### src/rtl/serial_add_pkg.sv
// Shared types and constants for the bit-serial addition controller.
package serial_add_pkg;

    typedef enum logic [1:0] {
        IDLE  = 2'd0,
        SHIFT = 2'd1,
        DONE  = 2'd2
    } state_t;

    localparam int DEFAULT_WIDTH = 8;

    // Bit counter only has to reach WIDTH-1, since terminal count always leaves SHIFT.
    function automatic int cnt_width(input int w);
        return $clog2(w);
    endfunction

endpackage

### src/rtl/serial_bit_adder.sv
// One-bit full adder with its carry flop; carry is loaded from cin when an
// addition is accepted and advanced on every enabled shift cycle.
module serial_bit_adder (
    input  logic clk,
    input  logic reset,
    input  logic load,
    input  logic cin,
    input  logic en,
    input  logic a,
    input  logic b,
    output logic s,
    output logic carry,
    output logic carry_out
);

    logic carry_q;

    assign s         = a ^ b ^ carry_q;
    assign carry_out = (a & b) | (a & carry_q) | (b & carry_q);
    assign carry     = carry_q;

    always_ff @(posedge clk or posedge reset) begin
        if (reset) begin
            carry_q <= 1'b0;
        end else if (load) begin
            carry_q <= cin;
        end else if (en) begin
            carry_q <= carry_out;
        end
    end

endmodule

### src/rtl/serial_add_ctrl.sv
// Bit-serial addition controller: sequences operands LSB-first through
// serial_bit_adder and returns a registered parallel sum. Optional signed
// overflow flag is built when SERIAL_ADD_OVF_EN is defined.
//
// state | meaning
// IDLE  | ready for a new start; abort ignored
// SHIFT | one operand bit per edge; abort returns to IDLE
// DONE  | one-cycle done pulse, then back to IDLE
module serial_add_ctrl
    import serial_add_pkg::*;
#(
    parameter int WIDTH = DEFAULT_WIDTH
) (
    input  logic             clk,
    input  logic             reset,
    input  logic             start,
    input  logic             abort,
    input  logic [WIDTH-1:0] op_a,
    input  logic [WIDTH-1:0] op_b,
    input  logic             cin,
    output logic             ready,
    output logic             busy,
    output logic             done,
    output logic [WIDTH-1:0] sum,
    output logic             cout,
    output logic             ovf
);

    localparam int            CW   = cnt_width(WIDTH);
    localparam logic [CW-1:0] LAST = CW'(WIDTH - 1);

    state_t           state, state_nxt;
    logic             load, step, last;
    logic [WIDTH-1:0] a_sr, b_sr;
    logic [WIDTH-2:0] sum_sr;
    logic [WIDTH-1:0] sum_full;
    logic [CW-1:0]    cnt;
    logic             bit_s, carry_q, carry_nxt;

    serial_bit_adder u_bit_adder (
        .clk       (clk),
        .reset     (reset),
        .load      (load),
        .cin       (cin),
        .en        (step),
        .a         (a_sr[0]),
        .b         (b_sr[0]),
        .s         (bit_s),
        .carry     (carry_q),
        .carry_out (carry_nxt)
    );

    always_ff @(posedge clk or posedge reset) begin
        if (reset) begin
            state <= IDLE;
        end else begin
            state <= state_nxt;
        end
    end

    always_comb begin
        state_nxt = state;
        load      = 1'b0;
        step      = 1'b0;
        last      = 1'b0;
        ready     = 1'b0;
        busy      = 1'b0;
        done      = 1'b0;
        case (state)
            IDLE: begin
                ready = 1'b1;
                if (start) begin
                    load      = 1'b1;
                    state_nxt = SHIFT;
                end
            end
            SHIFT: begin
                busy = 1'b1;
                if (abort) begin
                    state_nxt = IDLE;
                end else begin
                    step = 1'b1;
                    if (cnt == LAST) begin
                        last      = 1'b1;
                        state_nxt = DONE;
                    end
                end
            end
            DONE: begin
                done      = 1'b1;
                state_nxt = IDLE;
            end
            default: state_nxt = IDLE;
        endcase
    end

    // The new sum bit enters at the MSB; after WIDTH shifts this is the full result.
    assign sum_full = {bit_s, sum_sr};

    always_ff @(posedge clk or posedge reset) begin
        if (reset) begin
            a_sr   <= '0;
            b_sr   <= '0;
            sum_sr <= '0;
            cnt    <= '0;
            sum    <= '0;
            cout   <= 1'b0;
        end else begin
            if (load) begin
                a_sr <= op_a;
                b_sr <= op_b;
                cnt  <= '0;
            end else if (step) begin
                a_sr   <= a_sr >> 1;
                b_sr   <= b_sr >> 1;
                sum_sr <= sum_full[WIDTH-1:1];
                if (!last) begin
                    cnt <= cnt + CW'(1);
                end
            end
            if (last) begin
                sum  <= sum_full;
                cout <= carry_nxt;
            end
        end
    end

`ifdef SERIAL_ADD_OVF_EN
    logic ovf_q;

    // On the final bit the carry flop holds the carry into the MSB.
    always_ff @(posedge clk or posedge reset) begin
        if (reset) begin
            ovf_q <= 1'b0;
        end else if (last) begin
            ovf_q <= carry_q ^ carry_nxt;
        end
    end

    assign ovf = ovf_q;
`else
    logic unused_carry;
    assign unused_carry = carry_q;
    assign ovf          = 1'b0;
`endif

endmodule

### config.mk
export PLATFORM = ihp-sg13g2
export DESIGN_NAME = serial_add_ctrl
export DESIGN_NICKNAME = d
export VERILOG_FILES = /design/src/rtl/serial_add_pkg.sv /design/src/rtl/serial_bit_adder.sv /design/src/rtl/serial_add_ctrl.sv
export SDC_FILE = /design/constraint.sdc
export NUM_CORES = 1
export LEC_CHECK = 0
export ABC_AREA = 1
export BUFFER_PORTS_ARGS = -buffer_cell sg13g2_buf_2
export CORE_UTILIZATION = 49
export CTS_CLUSTER_SIZE = 6
export DETAILED_ROUTE_END_ITERATION = 10
export PLACE_DENSITY_LB_ADDON = 0.12
export SLEW_MARGIN = 20
export SYNTH_ARGS = -nofsm -noshare
export SYNTH_HDL_FRONTEND = slang
export SYNTH_SLANG_ARGS = --single-unit
### constraint.sdc
create_clock -name clk -period 2.95 [get_ports clk]
set_input_delay 0.59 -clock clk [delete_from_list [all_inputs] [get_ports clk]]
set_output_delay 0.59 -clock clk [all_outputs]
set_load 0.05 [all_outputs]
==> results of run 1 <==
## stage by stage
stage | cell area, um2 | cells | setup slack, ns | util (%) | power [W]
final | 3510 | 234 | 1.44 | 59.7 | 0.00130
after global routing | 3510 | 234 | 1.37 | 59.7 | 0.00136
after CTS | 3510 | 234 | 1.45 | 59.7 | 0.00131
after detailed placement | 3370 | 223 | 1.22 | 57.3 | 0.00108
after global placement | 3370 | 223 | 1.31 | 57.3 | 0.00107
after floorplan | 3020 | 183 | 1.49 | - | 0.00102
## layout make-up
cell class,count,area share [%]
Sequential cell,38,53.1
Clock buffer,9,3.72
Timing Repair Buffer,46,11.2
Inverter,19,2.95
Tie cell,1,0.207
Clock inverter,2,0.310
Multi-Input combinational cell,119,28.6
## final timing paths
kind,endpoint,slack (ns),cells past startpoint
worst max register to register,sum[2],1.59,7
worst min-delay path,sum_sr[2],0.29,2
min in group asynchronous,b_sr[5],0.64,2
worst min register to register,sum_sr[2],0.29,2
worst max-delay path,sum[2],1.44,7
max in group asynchronous,cnt[2],1.83,4
## layout by cell type, fill, tap and decap left out, types with 3 or more instances in the layout
| master | n |
|---|---|
| sg13g2_nand2_1 | 51 |
| sg13g2_dfrbpq_1 | 38 |
| sg13g2_buf_2 | 32 |
| sg13g2_o21ai_1 | 22 |
| sg13g2_inv_1 | 21 |
| sg13g2_nor2_1 | 16 |
| sg13g2_buf_1 | 14 |
| sg13g2_a22oi_1 | 9 |
| sg13g2_buf_4 | 9 |
| sg13g2_nand2b_1 | 6 |
| sg13g2_nand3_1 | 5 |
| sg13g2_a21oi_1 | 3 |
## state kept, by name, summed over array words and instances, names as in the netlist
register           cells
sum                    8
u_bit_adder.carry      1
cout                   1
a_sr                   8
state                  2
b_sr                   8
sum_sr                 7
cnt                    3
## cells by family after synthesis
family,share of synthesized area [%]
simple gates,21.5
flops,61.7
compound gates,10.7
buf+inv,4.93
xor+xnor,0.962
other cells,0.240
## power groups by stage
stage	Clock (W)	Sequential, W	Combinational [W]
4_1_cts	0.000234	0.000897	0.000174
5_1_grt	0.000259	0.000906	0.000197
3_3_place_gp	0	0.000901	0.000165
6_report	0.000227	0.000898	0.000172
2_1_floorplan	0	0.000896	0.000121
3_5_place_dp	0	0.000906	0.000172
## worst reg2reg max path: cells and delay by family (launching register included)
| kind | cells | stage delay (ns) |
|---|---|---|
| flops | 1 | 0.22 |
| simple gates | 2 | 0.30 |
| buf+inv | 4 | 0.60 |
| compound gates | 1 | 0.11 |
## layer usage
metal,vias up,part of all wire (%)
Metal1,719,-
Metal2,572,55
Metal3,36,43
Metal4,2,2.7
Metal5,-,0.058
==> metrics.json, run 1 <==
{
  "global_route": {
    "grt_usage_pct": 6.20,
    "busiest_layer": "Metal2",
    "metal2_usage_pct": 16.0,
    "grt_pass1_vias": 1385,
    "grt_util_metal3_pct": 9.43,
    "grt_max_degree": 9,
    "metal4_capacity_usage_during_global_routing_pct": 0.226,
    "grt_first_pass_wirelength_um": 8420,
    "overflow": 0,
    "number_of_antenna_violations_at_the_first_check_in_global_routing": 0
  },
  "sta": {
    "finalMaxSlewViolations": 0,
    "clock.fmax_mhz": 664,
    "timing_worst_slew_pin_value_ns": 0.256,
    "final.min_clock_period_ns": 1.51,
    "final-hold-violation-count": 0,
    "max_fanout_violation_count": 0,
    "setup_violations": 0,
    "fin_setup_tns_ns": 0,
    "clock_skew_ns": 0.00451,
    "grt_setup_unrepaired": "false",
    "timing.hold.ws_ns": 0.289,
    "timing.slew.headroom_pct": 89.8,
    "final_cycle_utilization_of_the_critical_path_pct": 51.1
  },
  "detailed_routing": {
    "routed_wl_um": 5220,
    "detail_route.iter0.violations": 108,
    "vias_per_cell": 5.68,
    "drc": 0,
    "metal2_length_um": 2850,
    "drt-wirelength-per-cell_um": 22.3,
    "detailroute.via_count": 1329,
    "drt_pre_antenna_iters": 4,
    "final_antenna_net_count": 0,
    "wl_metal4_um": 143,
    "metal3RoutedLength_um": 2220
  },
  "yosys": {
    "postSynthCellCount": 183,
    "post_synthesis_mean_instance_area_um2": 16.5,
    "synthTopCellsByArea": "sg13g2_dfrbpq_1 (62%), sg13g2_nand2_1 (12%), sg13g2_o21ai_1 (6.6%), sg13g2_nor2_1 (3.8%), sg13g2_inv_1 (3.4%)",
    "synth.most_common_cell": "sg13g2_nand2_1",
    "cell_taking_the_most_area_after_synthesis": "sg13g2_dfrbpq_1",
    "netlist_top_cells_count": "sg13g2_nand2_1 (51), sg13g2_dfrbpq_1 (38), sg13g2_o21ai_1 (22), sg13g2_inv_1 (19), sg13g2_nor2_1 (16)",
    "synth_warnings": 1,
    "synth_cell_type_count": 17,
    "portion_of_synthesized_cell_area_occupied_by_the_leading_cell_type_pct": 61.7,
    "postSynthNetCount": 204,
    "ys_seq_area_share_pct": 61.7,
    "synth-seq-cells": 38,
    "synth_area_um2": 3020,
    "synth_flop_cell": "sg13g2_dfrbpq_1"
  },
  "clock_tree": {
    "h-tree-depth": 3,
    "worstSkewPairLatency_ns": 0.22,
    "postCtsResizedCells": 0,
    "clockBufferDepth": 2,
    "numCtsBuffers": 9,
    "cts-root-buf": "sg13g2_buf_4",
    "cts_tree": "done",
    "clkSinkCount": 38,
    "post-cts-setup-buffer-count": 0,
    "clock_pin_transition_on_the_worst_setup_and_hold_timing_paths_ns": 0.04,
    "cts.hold.buffers_added": 0
  },
  "final_layout": {
    "nFillCells": 329,
    "antenna_cells": 0,
    "area_growth_from_synthesis_to_final_layout_pct": 16.2,
    "final_layout_size_suffix_gt1_share_pct": 18.8,
    "sequential_cell_area_um2": 1860,
    "multiInputGateArea_um2": 1000,
    "final_nets": 255
  },
  "die": {
    "floorplan.die_area_um2": 12900,
    "fp.coreArea_um2": 5880,
    "chipHeight_um": 113,
    "num_io_pins": 34,
    "rows": 20,
    "n_tap_cell": 0,
    "die_width_um": 113,
    "initial_utilization_pct": 51.4
  },
  "power_and_ir_drop": {
    "clkPwrFrac_pct": 17.5,
    "power.density_cell_area_nw_per_um2": 370,
    "static-leakage-power_nw": 163,
    "p_int_w": 0.00103,
    "power.share.switching_pct": 20.5,
    "worst_ir_drop_vdd_mv": 2.72,
    "share_comb_of_total_power_pct": 13.3,
    "seq_power_share_pct": 69.2,
    "power.net_switching_w": 0.000266
  },
  "placed_design": {
    "placement.io_buffers": 32,
    "gp_routability_congestion": 0.501,
    "post-dp-hpwl_um": 4130
  },
  "setup_path": {
    "crit_slowest_cell": "sg13g2_buf_1",
    "setup.worst_path.class": "primary input to register",
    "critical_path.startpoint": "abort",
    "path_cells": "buf_2 -> nor3_2 -> buf_1 -> nand2_2 -> buf_1 -> buf_1 -> o21ai_1",
    "crit_required_ns": 3.04,
    "worst-path-buf-inv": 4,
    "timing.critical_path.fanout_max": 8,
    "critical-path-max-stage-delay_ns": 0.22,
    "cp_data_arrival_time_ns": 1.59,
    "cp_top_family": "buffers and inverters",
    "worst_setup_path_end_kind": "register",
    "worst_setup_path_start_kind": "primary input",
    "cp_common_cell": "sg13g2_buf_1",
    "r2r_start": "state[0]"
  },
  "worst_hold_path": {
    "hp-start": "sum_sr[3]",
    "hold_path.class": "register to register"
  },
  "flow_run": {
    "drv_cap": 0
  },
  "run_status": {
    "run_status": "completed"
  }
}
No activity file was read; power rests on OpenSTA's default activity.
==> run 2, diff against run 1 <==
==> constraint.sdc (replaced) <==
create_clock -name clk -period 1.2 [get_ports clk]
set_input_delay 0.24 -clock clk [delete_from_list [all_inputs] [get_ports clk]]
set_output_delay 0.24 -clock clk [all_outputs]
set_load 0.05 [all_outputs]
==> metrics.json, run 2 (synthesis results as in run 1) <==
{
  "run_status": {
    "run_status": "completed"
  },
  "final_layout": {
    "final_layout_size_suffix_gt1_share": {"value": 20.3, "unit": "%", "change": "+1.4 points"},
    "layout_common_cells": "sg13g2_nand2_1 (51), sg13g2_dfrbpq_1 (38), sg13g2_buf_2 (34)",
    "final_nets": {"value": 258, "change": "+1.2%"},
    "antenna_cells": {"value": 0, "change": "unchanged"},
    "area_growth_from_synthesis_to_final_layout_pct": 17.7,
    "layout.cells.most_common": "sg13g2_nand2_1",
    "largest_registers": "a_sr (8), b_sr (8), sum (8)",
    "fin_cells": {"value": 237, "change": "+1.3%"}
  },
  "sta": {
    "timing.hold.ws": {"value": 0.187, "unit": "ns", "change": "-0.102 ns"},
    "timing.slew.headroom": {"value": 91.0, "unit": "%", "change": "+1.2 points"},
    "final-hold-violation-count": {"value": 0, "change": "unchanged"},
    "fin_setup_tns": {"value": 0, "unit": "ns", "change": "unchanged"},
    "finalMaxSlewViolations": {"value": 0, "change": "unchanged"},
    "clock_skew": {"value": 0.00319, "unit": "ns", "change": "-0.00131 ns"},
    "setup_violations": {"value": 0, "change": "unchanged"},
    "max_fanout_violation_count": {"value": 0, "change": "unchanged"},
    "setup_ws": {"value": 0.118, "unit": "ns", "change": "-1.33 ns"},
    "timing_worst_slew_pin_value": {"value": 0.225, "unit": "ns", "change": "-0.0309 ns"},
    "grt_setup_unrepaired": "false",
    "final_cycle_utilization_of_the_critical_path_pct": 90.2,
    "final.min_clock_period_ns": 1.08,
    "clock.fmax_mhz": 924
  },
  "die": {
    "die_width": {"value": 113, "unit": "um", "change": "unchanged"},
    "chipHeight": {"value": 113, "unit": "um", "change": "unchanged"},
    "floorplan.die_area": {"value": 12900, "unit": "um2", "change": "unchanged"},
    "initial_utilization": {"value": 51.4, "unit": "%", "change": "unchanged"},
    "fp.coreArea": {"value": 5880, "unit": "um2", "change": "unchanged"},
    "num_io_pins": {"value": 34, "change": "unchanged"},
    "rows": {"value": 20, "change": "unchanged"},
    "n_tap_cell": {"value": 0, "change": "unchanged"}
  },
  "detailed_routing": {
    "detail_route.iter0.violations": {"value": 83, "change": "-23%"},
    "drc": {"value": 0, "change": "unchanged"},
    "wl_metal4": {"value": 42, "unit": "um", "change": "-71%"},
    "drt_pre_antenna_iters": {"value": 4, "change": "unchanged"},
    "detailroute.via_count": {"value": 1308, "change": "-1.6%"},
    "vias_per_cell": {"value": 5.52, "change": "-2.8%"},
    "routed_wl": {"value": 5020, "unit": "um", "change": "-3.8%"},
    "drt-wirelength-per-cell": {"value": 21.2, "unit": "um", "change": "-5.0%"},
    "final_antenna_net_count": {"value": 0, "change": "unchanged"},
    "metal3RoutedLength": {"value": 2170, "unit": "um", "change": "-2.4%"},
    "metal2_length": {"value": 2810, "unit": "um", "change": "-1.4%"}
  },
  "clock_tree": {
    "clockBufferDepth": {"value": 2, "change": "unchanged"},
    "cts_tree": "done",
    "cts.hold.buffers_added": {"value": 0, "change": "unchanged"},
    "post-cts-setup-buffer-count": {"value": 0, "change": "unchanged"},
    "cts-root-buf": "sg13g2_buf_4",
    "clkSinkCount": {"value": 38, "change": "unchanged"},
    "postCtsResizedCells": {"value": 0, "change": "unchanged"},
    "worstSkewPairLatency": {"value": 0.22, "unit": "ns", "change": "about the same"},
    "numCtsBuffers": {"value": 9, "change": "unchanged"},
    "clock_pin_transition_on_the_worst_setup_and_hold_timing_paths": {"value": 0.04, "unit": "ns", "change": "about the same"},
    "h-tree-depth": {"value": 3, "change": "unchanged"}
  },
  "global_route": {
    "grt_first_pass_wirelength": {"value": 7880, "unit": "um", "change": "-6.3%"},
    "number_of_antenna_violations_at_the_first_check_in_global_routing": {"value": 0, "change": "unchanged"},
    "grt_pass1_vias": {"value": 1329, "change": "-4.0%"},
    "grt_max_degree": {"value": 9, "change": "unchanged"},
    "overflow": {"value": 0, "change": "unchanged"},
    "grt_usage": {"value": 5.75, "unit": "%", "change": "-0.46 points"}
  },
  "placed_design": {
    "post-dp-hpwl": {"value": 3950, "unit": "um", "change": "-4.3%"},
    "pre_cts_slack": {"value": 0.101, "unit": "ns", "change": "-1.12 ns"},
    "placement.io_buffers": {"value": 32, "change": "unchanged"},
    "placed_instance_count": {"value": 226, "change": "+1.3%"},
    "gp_routability_congestion": {"value": 0.477, "change": "-4.7%"}
  },
  "setup_path": {
    "crit_required": {"value": 1.28, "unit": "ns", "change": "-1.76 ns"},
    "cp_data_arrival_time": {"value": 1.16, "unit": "ns", "change": "-0.43 ns"},
    "path_cells": "inv_1 -> nor3_2 -> buf_1 -> buf_1 -> nand2_1 -> o21ai_1",
    "regToRegEndpoint": "sum_sr[1]",
    "cp_common_cell": "sg13g2_buf_1",
    "cell_count_of_the_worst_reg_to_reg_path": {"value": 6, "change": "-1"},
    "setup_slack_of_the_most_critical_reg_to_reg_path": {"value": 0.12, "unit": "ns", "change": "-1.47 ns"},
    "setup.worst_path.class": "register to register",
    "timing.critical_path.fanout_max": {"value": 8, "change": "unchanged"},
    "crit_slowest_cell": "sg13g2_dfrbpq_1",
    "worst_setup_path_end_kind": "register",
    "worst_setup_path_start_kind": "register",
    "r2r_start": "state[0]",
    "critical-path-max-stage-delay": {"value": 0.22, "unit": "ns", "change": "about the same"}
  },
  "worst_hold_path": {
    "worstHoldPathCells": {"value": 3, "change": "+1"},
    "hp-start": "op_b[7]",
    "hold_path.class": "primary input to register",
    "hold_path_end": "b_sr[7]"
  },
  "flow_run": {
    "drv_cap": {"value": 0, "change": "unchanged"}
  },
  "power_and_ir_drop": {
    "worst_ir_drop_vdd": {"value": 4.02, "unit": "mV", "change": "+48%"},
    "power.density_cell_area": {"value": 900, "unit": "nW/um2", "change": "+140%"},
    "static-leakage-power": {"value": 166, "unit": "nW", "change": "+1.9%"},
    "total_power": {"value": 0.00320, "unit": "W", "change": "+150%"}
  }
}
## run 2: cell count changes in the layout (fill, tap and decap cells not counted), sizes merged
cell / delta
buf: +3
## run 2: critical path: cells and delay by family (launching register included)
family / cells / cell delay, ns
AOI/OAI and AO/OA: 1 / 0.06
buffers and inverters: 3 / 0.43
DFF: 1 / 0.22
and+or+nand+nor: 2 / 0.24
## run 2: worst max-delay path by stage
stage / startpoint / end / slack [ns] / cells after the start
floorplan: reset / a_sr[0] / 0.09 / 1
global placement: abort / b_sr[4] / 0.15 / 6
detailed placement: abort / sum_sr[1] / 0.10 / 6
CTS: state[0] / sum_sr[1] / 0.13 / 6
global route: state[0] / b_sr[1] / 0.04 / 6
finish: state[0] / sum_sr[1] / 0.12 / 6
## run 2: where the power goes
group / internal (W) / total (W) / switching (W)
Combinational: 0.000170 / 0.000432 / 0.000262
Sequential: 0.00209 / 0.00221 / 0.000121
Clock: 0.000279 / 0.000554 / 0.000274
Total: 0.00254 / 0.00320 / 0.000657
## run 2: stage by stage
| stage | util, % | cell area [um2] |
|---|---|---|
| after global routing | 60.4 | 3550 |
| after global placement | 58.0 | 3410 |
| final | 60.4 | 3550 |
| after floorplan | - | 3020 |
| after detailed placement | 58.0 | 3410 |
| after CTS | 60.4 | 3550 |
## run 2: cell type report
type | instances | area (um2)
clock buffer | 9 | 131
clock inverter | 2 | 10.9
fill | 303 | 2330
inverter | 19 | 103
multi-input combinational | 119 | 1010
sequential | 38 | 1860
tie | 1 | 7.26
timing repair buffer | 49 | 434
## run 2: layer usage
layer	track usage [%]	part of all wire (%)
Metal2	15.1	56
Metal3	8.66	43
Metal4	0	0.84
Metal5	0	0
==> run 3, diff against run 2 <==
--- a/config.mk
+++ b/config.mk
@@ -7,10 +7,11 @@
 export LEC_CHECK = 0
 export ABC_AREA = 1
 export BUFFER_PORTS_ARGS = -buffer_cell sg13g2_buf_2
-export CORE_UTILIZATION = 49
+export CORE_UTILIZATION = 36
 export CTS_CLUSTER_SIZE = 6
 export DETAILED_ROUTE_END_ITERATION = 10
 export PLACE_DENSITY_LB_ADDON = 0.12
+export REMOVE_ABC_BUFFERS = 1
 export SLEW_MARGIN = 20
 export SYNTH_ARGS = -nofsm -noshare
 export SYNTH_HDL_FRONTEND = slang
==> metrics.json, run 3 (synthesis results as in run 1) <==
{
  "setup_path": {
    "worst_setup_path_start_kind": "register",
    "crit_required": {"value": 1.31, "unit": "ns", "change": "+0.03 ns"},
    "crit_slowest_cell": "sg13g2_dfrbpq_1",
    "timing.critical_path.fanout_max": {"value": 7, "change": "-1"},
    "worst-path-buf-inv": {"value": 3, "change": "unchanged"},
    "path_cells": "inv_1 -> nor3_2 -> buf_1 -> buf_1 -> a22oi_1 -> nand2_1",
    "cp_common_cell": "sg13g2_buf_1",
    "critical-path-max-stage-delay": {"value": 0.22, "unit": "ns", "change": "about the same"},
    "worst_setup_path_end_kind": "register",
    "cp_data_arrival_time": {"value": 1.19, "unit": "ns", "change": "+0.03 ns"},
    "cp_top_family": "buffers and inverters",
    "setup.worst_path.class": "register to register"
  },
  "sta": {
    "setup_violations": {"value": 0, "change": "unchanged"},
    "finalMaxSlewViolations": {"value": 0, "change": "unchanged"},
    "final.min_clock_period": {"value": 1.08, "unit": "ns", "change": "-0.00388 ns"},
    "setup_ws": {"value": 0.121, "unit": "ns", "change": "+0.00388 ns"},
    "clock.fmax": {"value": 927, "unit": "MHz", "change": "+0.36%"},
    "timing.hold.ws": {"value": 0.186, "unit": "ns", "change": "-0.00188 ns"},
    "final_cycle_utilization_of_the_critical_path": {"value": 89.9, "unit": "%", "change": "-0.32 points"},
    "clock_skew": {"value": 0.00349, "unit": "ns", "change": "+0.000300 ns"},
    "grt_setup_unrepaired": "false",
    "max_fanout_violation_count": {"value": 0, "change": "unchanged"},
    "final-hold-violation-count": {"value": 0, "change": "unchanged"},
    "timing.slew.headroom": {"value": 90.6, "unit": "%", "change": "-0.41 points"},
    "timing_worst_slew_pin_value": {"value": 0.235, "unit": "ns", "change": "+0.0103 ns"}
  },
  "clock_tree": {
    "clock_pin_transition_on_the_worst_setup_and_hold_timing_paths": {"value": 0.04, "unit": "ns", "change": "about the same"},
    "cts_tree": "done",
    "clkSinkCount": {"value": 38, "change": "unchanged"},
    "cts-root-buf": "sg13g2_buf_4",
    "numCtsBuffers": {"value": 9, "change": "unchanged"},
    "worstSkewPairLatency": {"value": 0.23, "unit": "ns", "change": "about the same"},
    "clockBufferDepth": {"value": 2, "change": "unchanged"},
    "postCtsResizedCells": {"value": 0, "change": "unchanged"},
    "post-cts-setup-buffer-count": {"value": 0, "change": "unchanged"},
    "cts.hold.buffers_added": {"value": 0, "change": "unchanged"},
    "h-tree-depth": {"value": 3, "change": "unchanged"}
  },
  "global_route": {
    "grt_pass1_vias": {"value": 1401, "change": "+5.4%"},
    "grt_first_pass_wirelength": {"value": 8680, "unit": "um", "change": "+10%"},
    "grt_usage": {"value": 5.05, "unit": "%", "change": "-0.69 points"},
    "overflow": {"value": 0, "change": "unchanged"},
    "number_of_antenna_violations_at_the_first_check_in_global_routing": {"value": 0, "change": "unchanged"},
    "grt_max_degree": {"value": 9, "change": "unchanged"}
  },
  "final_layout": {
    "sequential_cell_area": {"value": 1860, "unit": "um2", "change": "unchanged"},
    "nFillCells": {"value": 493, "change": "+63%"},
    "fin_cells": {"value": 235, "change": "-0.84%"},
    "final_layout_size_suffix_gt1_share": {"value": 19.6, "unit": "%", "change": "-0.68 points"},
    "largest_registers": "a_sr (8), b_sr (8), sum (8)",
    "layout.cells.most_common": "sg13g2_nand2_1",
    "multiInputGateArea": {"value": 1000, "unit": "um2", "change": "-0.36%"},
    "layout_common_cells": "sg13g2_nand2_1 (51), sg13g2_dfrbpq_1 (38), sg13g2_buf_2 (33)",
    "area_growth_from_synthesis_to_final_layout_pct": 16.7,
    "final_nets": {"value": 256, "change": "-0.78%"},
    "antenna_cells": {"value": 0, "change": "unchanged"}
  },
  "placed_design": {
    "placement.io_buffers": {"value": 32, "change": "unchanged"},
    "gp_routability_congestion": {"value": 0.479, "change": "+0.40%"},
    "placed_instance_count": {"value": 224, "change": "-0.88%"},
    "pre_cts_slack": {"value": 0.101, "unit": "ns", "change": "-0.000405 ns"},
    "post-dp-hpwl": {"value": 4160, "unit": "um", "change": "+5.3%"}
  },
  "die": {
    "die_width": {"value": 127, "unit": "um", "change": "+12%"},
    "rows": {"value": 23, "change": "+15%"},
    "num_io_pins": {"value": 34, "change": "unchanged"},
    "floorplan.die_area": {"value": 16000, "unit": "um2", "change": "+24%"},
    "initial_utilization": {"value": 38.1, "unit": "%", "change": "-13 points"},
    "n_tap_cell": {"value": 0, "change": "unchanged"},
    "fp.coreArea": {"value": 7930, "unit": "um2", "change": "+35%"},
    "chipHeight": {"value": 127, "unit": "um", "change": "+12%"}
  },
  "detailed_routing": {
    "final_antenna_net_count": {"value": 0, "change": "unchanged"},
    "detail_route.iter0.violations": {"value": 46, "change": "-45%"},
    "drc": {"value": 0, "change": "unchanged"},
    "detailroute.via_count": {"value": 1348, "change": "+3.1%"},
    "vias_per_cell": {"value": 5.74, "change": "+3.9%"},
    "drt_pre_antenna_iters": {"value": 4, "change": "unchanged"},
    "routed_wl": {"value": 5390, "unit": "um", "change": "+7.4%"},
    "drt-wirelength-per-cell": {"value": 22.9, "unit": "um", "change": "+8.3%"}
  },
  "flow_run": {
    "drv_cap": {"value": 0, "change": "unchanged"}
  },
  "worst_hold_path": {
    "hold_path.class": "primary input to register"
  },
  "run_status": {
    "run_status": "completed"
  },
  "power_and_ir_drop": {
    "static-leakage-power": {"value": 289, "unit": "nW", "change": "+74%"},
    "total_power": {"value": 0.00319, "unit": "W", "change": "-0.11%"},
    "worst_ir_drop_vdd": {"value": 5.34, "unit": "mV", "change": "+33%"},
    "power.density_cell_area": {"value": 906, "unit": "nW/um2", "change": "+0.71%"}
  }
}
[run 3: cell count changes in the layout (fill, tap and decap cells not counted)]
cell / before / now
sg13g2_buf_2: 34 / 33
sg13g2_buf_1: 14 / 13
sg13g2_nor2_2: 1 / 0
sg13g2_buf_8: 1 / 0
sg13g2_buf_4: 9 / 10
sg13g2_nor2_1: 15 / 16
[run 3: path summary, 6_finish.rpt]
path                           start                end  slack [ns]  cells past startpoint
setup / recovery            state[0]            b_sr[4]        0.12                      6
hold / removal               op_a[7]            a_sr[7]        0.19                      3
hold reg to reg            sum_sr[3]          sum_sr[2]        0.29                      2
max in group asynchronous      reset             sum[5]        0.60                      3
setup reg to reg            state[0]            b_sr[4]        0.12                      6
min in group asynchronous      reset  u_bit_adder.carry        0.30                      2
[run 3: layer usage]
metal | part of all wire [%] | global-route usage [%] | up-vias | wire, um
Metal2 | 50 | 12.5 | 613 | 2690
Metal1 | - | - | 721 | -
Metal3 | 49 | 8.19 | 14 | 2650
Metal4 | 1.0 | 0 | 0 | 55
Metal5 | 0 | 0 | - | 0
[run 3: worst register-to-register path: stages (launching register included)]
cell             delay [ns]
sg13g2_dfrbpq_1        0.22
sg13g2_inv_1           0.07
sg13g2_nor3_2          0.17
sg13g2_buf_1           0.16
sg13g2_buf_1           0.18
sg13g2_a22oi_1         0.11
sg13g2_nand2_1         0.05
[run 3: report_power, final]
part / total, W / internal (W) / switching (W)
sequential: 0.00221 / 0.00209 / 0.000119
combinational: 0.000423 / 0.000168 / 0.000255
clock: 0.000562 / 0.000279 / 0.000282
total: 0.00319 / 0.00254 / 0.000656
[run 3: final cells by class]
| class | count | area share (%) |
|---|---|---|
| repair buffers | 47 | 11.6 |
| clock inverters | 2 | 0.309 |
| clock buffers | 9 | 3.71 |
| flip-flops and latches | 38 | 52.8 |
| inverters | 19 | 2.94 |
| tie cells | 1 | 0.206 |
| multi-input cells | 119 | 28.4 |
[run 3: stage by stage]
stage / instance area [um2] / setup TNS, ns / utilization [%]
finish: 3520 / 0 / 44.4
global route: 3520 / 0 / 44.4
CTS: 3520 / 0 / 44.4
detailed placement: 3380 / 0 / 42.7
global placement: 3380 / 0 / 42.7
floorplan: 2970 / -2.61 / -
